===== src/rtl/boot_loader_pkg.sv =====
// Shared types and defaults for the boot loader slice.
// BOOT_LOADER_CHECKSUM_EN adds the ERROR state used by the load checksum.
package boot_loader_pkg;

  localparam int unsigned D_ADDR_W_DEF = 10;
  localparam int unsigned CNT_W_DEF    = 9;
  localparam int unsigned WORD_W       = 32;

  typedef enum logic [2:0] {
    ST_IDLE,
    ST_LOAD_D,
    ST_LOAD_I,
    ST_RUN
`ifdef BOOT_LOADER_CHECKSUM_EN
    ,
    ST_ERROR
`endif
  } bl_state_e;

endpackage


===== src/rtl/boot_loader_if.sv =====
// Valid/ready word stream feeding the boot loader.
interface boot_loader_if #(
  parameter int unsigned DATA_W = boot_loader_pkg::WORD_W
);
  logic              in_valid;
  logic [DATA_W-1:0] in_data;
  logic              in_ready;

  modport master (output in_valid, output in_data, input in_ready);
  modport slave  (input in_valid, input in_data, output in_ready);
endinterface


===== src/rtl/boot_loader_load_counter.sv =====
// Region beat counter and byte-address generator, shared by the data and
// instruction regions; the address wraps naturally at 2^D_ADDR_W.
module boot_loader_load_counter #(
  parameter int unsigned D_ADDR_W = 10,
  parameter int unsigned CNT_W    = 9
) (
  input  logic                clk,
  input  logic                rst,
  input  logic                clr_i,
  input  logic                inc_i,
  input  logic [CNT_W-1:0]    target_i,
  output logic                last_o,
  output logic [D_ADDR_W-1:0] addr_o
);

  logic [CNT_W-1:0]    count_q;
  logic [D_ADDR_W-1:0] addr_q;

  always_ff @(posedge clk) begin
    if (rst || clr_i) begin
      count_q <= '0;
      addr_q  <= '0;
    end else if (inc_i) begin
      count_q <= count_q + CNT_W'(1);
      addr_q  <= addr_q + D_ADDR_W'(4);
    end
  end

  assign last_o = (count_q == (target_i - CNT_W'(1)));
  assign addr_o = addr_q;

endmodule


===== src/rtl/boot_loader.sv =====
// Streams words into data then instruction BRAM, then releases the core.
// Optional load checksum: define BOOT_LOADER_CHECKSUM_EN.
module boot_loader
  import boot_loader_pkg::*;
#(
  parameter int unsigned D_ADDR_W = D_ADDR_W_DEF,
  parameter int unsigned CNT_W    = CNT_W_DEF
) (
  input  logic                clk,
  input  logic                rst,
  input  logic                start,
  input  logic                halt,
  input  logic [CNT_W-1:0]    data_count,
  input  logic [CNT_W-1:0]    instr_count,
  boot_loader_if.slave        in_bus,
  output logic [D_ADDR_W-1:0] d_w_addr,
  output logic [WORD_W-1:0]   d_w_dat,
  output logic                d_w_enb,
  output logic [D_ADDR_W-1:0] i_w_addr,
  output logic [WORD_W-1:0]   i_w_dat,
  output logic                i_w_enb,
  output logic                d_init_done,
  output logic                pc_stall,
  output logic                i_r_enb,
  output logic                rd_enbl,
  output logic                busy,
`ifdef BOOT_LOADER_CHECKSUM_EN
  input  logic [WORD_W-1:0]   expected_sum,
  output logic                sum_err,
`endif
  output logic                done
);

  bl_state_e state_q, state_d, end_st;

  logic [CNT_W-1:0]    data_cnt_q, instr_cnt_q, target;
  logic                in_ready_q, busy_q, done_q, pc_stall_q, run_q;
  logic                d_init_done_q;
  logic                d_w_enb_q, i_w_enb_q;
  logic [D_ADDR_W-1:0] d_w_addr_q, i_w_addr_q, cnt_addr;
  logic [WORD_W-1:0]   d_w_dat_q, i_w_dat_q;
  logic                beat, start_ok, cnt_clr, cnt_last;

`ifdef BOOT_LOADER_CHECKSUM_EN
  logic [WORD_W-1:0] sum_q, sum_d;
  logic              sum_err_q;
`endif

  boot_loader_load_counter #(
    .D_ADDR_W (D_ADDR_W),
    .CNT_W    (CNT_W)
  ) u_cnt (
    .clk      (clk),
    .rst      (rst),
    .clr_i    (cnt_clr),
    .inc_i    (beat),
    .target_i (target),
    .last_o   (cnt_last),
    .addr_o   (cnt_addr)
  );

  always_comb begin
    beat     = in_bus.in_valid && in_ready_q;
    start_ok = start && (state_q == ST_IDLE);
    target   = (state_q == ST_LOAD_D) ? data_cnt_q : instr_cnt_q;
    cnt_clr  = start_ok;
`ifdef BOOT_LOADER_CHECKSUM_EN
    sum_d    = sum_q + in_bus.in_data;
    end_st   = (sum_d == expected_sum) ? ST_RUN : ST_ERROR;
`else
    end_st   = ST_RUN;
`endif
    state_d  = state_q;
    case (state_q)
      ST_IDLE: begin
        if (start) begin
          if (data_count != '0)       state_d = ST_LOAD_D;
          else if (instr_count != '0) state_d = ST_LOAD_I;
          else                        state_d = ST_RUN;
        end
      end
      ST_LOAD_D: begin
        if (beat && cnt_last) begin
          cnt_clr = 1'b1;
          state_d = (instr_cnt_q != '0) ? ST_LOAD_I : end_st;
        end
      end
      ST_LOAD_I: if (beat && cnt_last) state_d = end_st;
      ST_RUN:    if (halt) state_d = ST_IDLE;
      default:   state_d = state_q;
    endcase
  end

  always_ff @(posedge clk) begin
    if (rst) begin
      state_q       <= ST_IDLE;
      data_cnt_q    <= '0;
      instr_cnt_q   <= '0;
      in_ready_q    <= 1'b0;
      busy_q        <= 1'b0;
      done_q        <= 1'b0;
      pc_stall_q    <= 1'b1;
      run_q         <= 1'b0;
      d_init_done_q <= 1'b0;
      d_w_enb_q     <= 1'b0;
      d_w_addr_q    <= '0;
      d_w_dat_q     <= '0;
      i_w_enb_q     <= 1'b0;
      i_w_addr_q    <= '0;
      i_w_dat_q     <= '0;
`ifdef BOOT_LOADER_CHECKSUM_EN
      sum_q         <= '0;
      sum_err_q     <= 1'b0;
`endif
    end else begin
      state_q    <= state_d;
      in_ready_q <= (state_d == ST_LOAD_D) || (state_d == ST_LOAD_I);
      busy_q     <= (state_d == ST_LOAD_D) || (state_d == ST_LOAD_I);
      pc_stall_q <= (state_d != ST_RUN);
      run_q      <= (state_d == ST_RUN);
      done_q     <= (state_d == ST_RUN) && (state_q != ST_RUN);
      if (start_ok) begin
        data_cnt_q  <= data_count;
        instr_cnt_q <= instr_count;
      end
      d_w_enb_q <= beat && (state_q == ST_LOAD_D);
      if (beat && (state_q == ST_LOAD_D)) begin
        d_w_addr_q <= cnt_addr;
        d_w_dat_q  <= in_bus.in_data;
      end
      i_w_enb_q <= beat && (state_q == ST_LOAD_I);
      if (beat && (state_q == ST_LOAD_I)) begin
        i_w_addr_q <= cnt_addr;
        i_w_dat_q  <= in_bus.in_data;
      end
      // Set one cycle after leaving LOAD_D, so it never overlaps the last data write.
      if (state_d == ST_IDLE)
        d_init_done_q <= 1'b0;
      else if ((state_q != ST_IDLE) && (state_q != ST_LOAD_D))
        d_init_done_q <= 1'b1;
`ifdef BOOT_LOADER_CHECKSUM_EN
      if (start_ok)  sum_q <= '0;
      else if (beat) sum_q <= sum_d;
      sum_err_q <= (state_d == ST_ERROR);
`endif
    end
  end

  assign in_bus.in_ready = in_ready_q;
  assign d_w_addr        = d_w_addr_q;
  assign d_w_dat         = d_w_dat_q;
  assign d_w_enb         = d_w_enb_q;
  assign i_w_addr        = i_w_addr_q;
  assign i_w_dat         = i_w_dat_q;
  assign i_w_enb         = i_w_enb_q;
  assign d_init_done     = d_init_done_q;
  assign pc_stall        = pc_stall_q;
  assign i_r_enb         = run_q;
  assign rd_enbl         = run_q;
  assign busy            = busy_q;
  assign done            = done_q;
`ifdef BOOT_LOADER_CHECKSUM_EN
  assign sum_err         = sum_err_q;
`endif

endmodule


===== src/flat_wrapper.sv =====
// flat-port wrapper written by rule: the top's interface ports become plain ports
module boot_loader_flat import boot_loader_pkg::*;
#(
  parameter int unsigned D_ADDR_W = D_ADDR_W_DEF,
  parameter int unsigned CNT_W    = CNT_W_DEF
)
  (clk, rst, start, halt, data_count, instr_count, d_w_addr, d_w_dat, d_w_enb, i_w_addr, i_w_dat, i_w_enb, d_init_done, pc_stall, i_r_enb, rd_enbl, busy, done, in_bus_in_valid, in_bus_in_data, in_bus_in_ready);
  boot_loader_if in_bus_i ();
  input  logic clk;
  input  logic rst;
  input  logic start;
  input  logic halt;
  input  logic [CNT_W-1:0] data_count;
  input  logic [CNT_W-1:0] instr_count;
  output logic [D_ADDR_W-1:0] d_w_addr;
  output logic [WORD_W-1:0] d_w_dat;
  output logic d_w_enb;
  output logic [D_ADDR_W-1:0] i_w_addr;
  output logic [WORD_W-1:0] i_w_dat;
  output logic i_w_enb;
  output logic d_init_done;
  output logic pc_stall;
  output logic i_r_enb;
  output logic rd_enbl;
  output logic busy;
  output logic done;
  input wire logic [$bits(in_bus_i.in_valid)-1:0] in_bus_in_valid;
  input wire logic [$bits(in_bus_i.in_data)-1:0] in_bus_in_data;
  output wire logic [$bits(in_bus_i.in_ready)-1:0] in_bus_in_ready;
  assign in_bus_i.in_valid = in_bus_in_valid;
  assign in_bus_i.in_data = in_bus_in_data;
  assign in_bus_in_ready = in_bus_i.in_ready;
  boot_loader #(.D_ADDR_W(D_ADDR_W), .CNT_W(CNT_W)) u_core (.clk(clk), .rst(rst), .start(start), .halt(halt), .data_count(data_count), .instr_count(instr_count), .in_bus(in_bus_i), .d_w_addr(d_w_addr), .d_w_dat(d_w_dat), .d_w_enb(d_w_enb), .i_w_addr(i_w_addr), .i_w_dat(i_w_dat), .i_w_enb(i_w_enb), .d_init_done(d_init_done), .pc_stall(pc_stall), .i_r_enb(i_r_enb), .rd_enbl(rd_enbl), .busy(busy), .done(done));
endmodule

===== config.mk =====
export PLATFORM = ihp-sg13g2
export DESIGN_NAME = boot_loader_flat
export DESIGN_NICKNAME = d
export VERILOG_FILES = /design/src/rtl/boot_loader_pkg.sv /design/src/rtl/boot_loader_if.sv /design/src/rtl/boot_loader_load_counter.sv /design/src/rtl/boot_loader.sv /design/src/flat_wrapper.sv
export SDC_FILE = /design/constraint.sdc
export NUM_CORES = 1
export LEC_CHECK = 0
export ABC_AREA = 1
export BUFFER_PORTS_ARGS = -buffer_cell sg13g2_buf_2
export CAP_MARGIN = 20
export CORE_MARGIN = 18
export CORE_UTILIZATION = 45
export DETAILED_ROUTE_END_ITERATION = 7
export HOLD_SLACK_MARGIN = 0.08
export PLACE_DENSITY = 0.7
export SYNTH_ARGS = -nofsm -noshare
export SYNTH_HDL_FRONTEND = slang
export SYNTH_SLANG_ARGS = --single-unit

===== constraint.sdc =====
create_clock -name clk -period 2.3 [get_ports clk]
set_input_delay 0.23 -clock clk [delete_from_list [all_inputs] [get_ports clk]]
set_output_delay 0.23 -clock clk [all_outputs]
set_load 0.03 [all_outputs]

==> reports/qor_table.md <==
| Group | Item | This run |
|---|---|---|
| outcome | Result of the run | finished with violations |
| outcome | Failing checks | fanout limit |
| detailed routing | First-pass iteration count of the detailed router | 4 |
| clocking | Depth of the CTS H-tree | 5 |
| finish | Antenna Diode Count | 0 |
| yosys | Average cell area after synthesis | 16.2 µm² |
| finish | Layout cell share with drive strength beyond 1 | 22.4% |
| yosys | Post-Synthesis Cells | 648 |
| finish | Final core utilization | 65.7% |
| detailed routing | Number of violations reported at the end of detailed-routing iteration 0 | 234 |
| clocking | Worst-path clk slew | 0.02 ns |
| detailed routing | Routed len/inst | 22.0 µm |
| worst setup path | Reg2reg setup slack | 0.27 ns |
| yosys | Most frequent cell after synthesis | sg13g2_dfrbpq_1 |
| detailed routing | Total vias in the final route | 5291 |
| finish | Area taken by multi-input logic gates | 0.00350 mm² |
| detailed routing | Detailed-route DRC error count | 0 |
| yosys | Warning count from the yosys run | 1 |
| flow run | Reported max-cap violation count | 0 |
| global routing | Largest net degree at the start of global routing | 17 |
| timing | Transition time at the pin with the least slew margin | 0.513 ns |
| yosys | Proportion of synthesized chip area in sequential cells | 57.8% |
| yosys | Synth cell count leaders | sg13g2_dfrbpq_1 (124), sg13g2_o21ai_1 (104), sg13g2_a21oi_1 (101) |
| global routing | GRT overflow | 0 |
| die | Boundary pin count | 148 |
| clocking | CTS tree | done |
| clocking | Clock root buffer | sg13g2_buf_8 |
| worst setup path | Number of buffers and inverters on the critical path | 6 |
| timing | Fin Setup TNS | 0 ns |
| timing | Setup repair after global routing missed its margin | no |
| worst setup path | Critical path startpoint category | register |
| die | Height of the chip | 189 µm |
| die | Row Count | 40 |
| yosys | Largest cells by area after synthesis | sg13g2_dfrbpq_1 (58%), sg13g2_o21ai_1 (9.0%), sg13g2_a21oi_1 (8.7%) |
| worst hold path | Worst Hold Class | input port to register |
| power and ir drop | VDD IR max | 6.59 mV |
| timing | Shortest clock period the worst path allows after layout | 2.03 ns |
| power and ir drop | Leakage power | 608 nW |
| worst setup path | End of the worst register-to-register path | u_core.u_cnt.addr_o[5] |
| worst setup path | Source of the worst register-to-register timing path | u_core.state_q[1] |
| worst setup path | Most used cell, CP | sg13g2_nand2_1 |
| die | Standard cell core area | 0.0230 mm² |
| die | Initial Utilization | 45.7% |
| finish | Count of fill cells added during filler insertion | 1108 |
| yosys | Post-synthesis cell area | 0.0105 mm² |
| worst setup path | Data arrival time of the critical path | 2.27 ns |
| worst setup path | Library cell contributing the largest single delay on the critical path | sg13g2_dfrbpq_1 |
| worst setup path | Path depth of the worst reg2reg path | 20 |
| power and ir drop | Final total power | 6.29 mW |
| timing | Upper clock frequency limit | 493 MHz |
| yosys | Fraction of post-synthesis cell area in the top cell type by area | 57.8% |
| placed design | Final weighted congestion in routability-driven placement | 0.577 |
| worst setup path | Maximum net fanout on the critical path | 8 |
| worst setup path | Setup Crit Path Kind | register to register |
| detailed routing | DRT antenna net count | 0 |
| yosys | Dominant cell type by area after synthesis | sg13g2_dfrbpq_1 |
| clocking | Clk buf depth | 3 |
| power and ir drop | Cell area power density | 416 mW/mm² |
| detailed routing | Detailed-route vias per instance | 5.09 |
| worst setup path | Crit path required time | 2.54 ns |
| timing | Worst-case clock skew | 0.0177 ns |
| placed design | Total half-perimeter wirelength after legalization and detailed placement | 17400 µm |
| worst hold path | Worst hold path stage count | 3 |
| global routing | Antenna violations before repair | 0 |
| timing | Worst rel slew slack | 79.5% |
| timing | Number of failing setup endpoints in the final timing report | 0 |
| finish | Number of nets in the finished design | 1093 |
| yosys | Count of state elements after synthesis | 124 |
| timing | Final number of hold-violating endpoints | 0 |
| clocking | Total CTS buffers | 49 |
| clocking | Worst-Skew Late Latency | 0.38 ns |
| worst setup path | Critical path's top delay family | simple AND/OR/NAND/NOR gates |
| worst setup path | Critical Path Sink Type | register |
| yosys | Most frequently used flop master after synthesis | sg13g2_dfrbpq_1 |
| placed design | Count of buffers inserted at the top-level ports | 143 |
| worst setup path | Crit path launch | u_core.state_q[1] |
| finish | Sequential cell area | 0.00607 mm² |
| die | # Taps | 0 |
| timing | Final cycle utilization of the critical path | 88.2% |
| finish | Layout area overhead | 44.0% |
| global routing | Wire length of the first global-routing pass | 35900 µm |
| worst hold path | End point of the worst hold path | u_core.data_cnt_q[8] |
| clocking | Clock Sink Count | 124 |
| global routing | Number of global-route vias before repair | 5505 |
| global routing | Overall global routing resource usage | 8.77% |
| worst setup path | Worst-path cell chain | inv_4 -> nand2_2 -> buf_2 -> nand2_1 -> nand2_1 -> nor2_2 -> nand4_1 -> buf_2 -> buf_1 -> nand2_1 -> nand2_1 -> nand2_1 -> nand2_1 -> nor2_1 -> nand2_2 -> nor3_2 -> nand3b_1 -> buf_4 -> buf_2 -> nor3_1 |
| die | Width of the die | 189 µm |
| die | Die footprint | 0.0356 mm² |
| timing | Max-slew violation count | 0 |
| worst hold path | Launch point of the worst hold path | data_count[8] |
| detailed routing | Final WL | 22900 µm |
| yosys | Count of different cell masters after synthesis | 30 |
| worst setup path | Worst path max stage delay | 0.22 ns |
| timing | Max-fanout violation count | 1 |
-- through the flow --
stage          hold slack, ns  instance area (µm²)  worst slack [ns]  std cells
2_1_floorplan           0.271                11400             0.572        774
3_3_place_gp            0.288                12800             0.149        936
3_5_place_dp            0.291                12800            0.0513        936
4_1_cts                0.0823                15100            0.0485       1035
5_1_grt                 0.117                15100            0.0315       1040
6_report                0.105                15100             0.270       1040
-- routing by layer --
layer / share of wire [%] / up-vias / wire length, µm / GRT usage [%]
Metal1: - / 2881 / - / -
Metal2: 53 / 2322 / 12100 / 21.9
Metal3: 45 / 86 / 10300 / 14.0
Metal4: 2.1 / 2 / 486 / 0.0500
Metal5: 0.044 / - / 10 / 0
-- power breakdown --
part           switching (mW)  total [mW]  internal [mW]
registers              0.0243        3.01           2.99
clock network           0.814        2.88           2.06
logic                   0.238       0.400          0.161
total                    1.08        6.29           5.21
-- cell families (layout without fill, tap and decap cells) --
kind of cell	count (synthesis)	count (layout)	synth area share (%)
AO/OA/AOI/OAI	207	207	17.9
AND/OR/NAND/NOR	178	178	14.8
buffers and inverters	133	399	8.76
flip-flops	124	124	57.8
XOR/XNOR	4	4	0.553
other	2	128	0.138
-- registers in the layout, summed over array words and instances, names as in the netlist --
| name | cells |
|---|---|
| u_core.done | 1 |
| u_core.state_q | 2 |
| u_core.data_cnt_q | 9 |
| u_core.u_cnt.count_q | 9 |
| u_core.i_r_enb | 1 |
| u_core.i_w_dat | 32 |
| u_core.u_cnt.addr_o | 8 |
| u_core.d_w_dat | 32 |
| u_core.d_w_enb | 1 |
| u_core.d_init_done | 1 |
| u_core.i_w_addr | 8 |
| u_core.in_bus.in_ready | 1 |
| u_core.i_w_enb | 1 |
| u_core.d_w_addr | 8 |
| u_core.pc_stall | 1 |
| u_core.instr_cnt_q | 9 |
-- timing repair --
action	in CTS	in global routing
hold buffers	46	0
gates resized for setup	0	5
endpoints found under the hold margin	80	0
endpoints found under the setup margin	0	19
setup buffers	0	5
-- tightest hold or removal path: stages --
cell and delay (ns):
sg13g2_buf_2 0.07, sg13g2_o21ai_1 0.10, sg13g2_a21oi_1 0.03
-- worst max path at each step --
stage                                    to  slack [ns]  cells past startpoint
global placement     u_core.u_cnt.addr_o[6]        0.15                     16
finish               u_core.u_cnt.addr_o[5]        0.27                     20
detailed placement   u_core.u_cnt.addr_o[3]        0.05                     16
global route         u_core.u_cnt.addr_o[5]        0.03                     19
floorplan           u_core.u_cnt.count_q[4]        0.57                     15
CTS                  u_core.u_cnt.addr_o[3]        0.05                     16
-- cell usage in the layout, fill, tap and decap left out, drive strengths merged, types with 6 or more instances in the layout --
cell type and count:
buf 260, dlygate4sd3 46, nand2b 6, tiehi 124
a21oi 102, nor2 42, inv 93, nor3 23
nand2 74, o21ai 104, nand3 21, dfrbpq 124
-- area by class of cell --
cell class                 count  area share (%)
sequential                   124            40.2
multi-input combinational    389            23.2
timing repair buffer         257            17.2
clock buffer                  49            9.95
tie                          128            6.14
inverter                      89            3.24
clock inverter                 4           0.144
(Power assumes the default switching activity.)
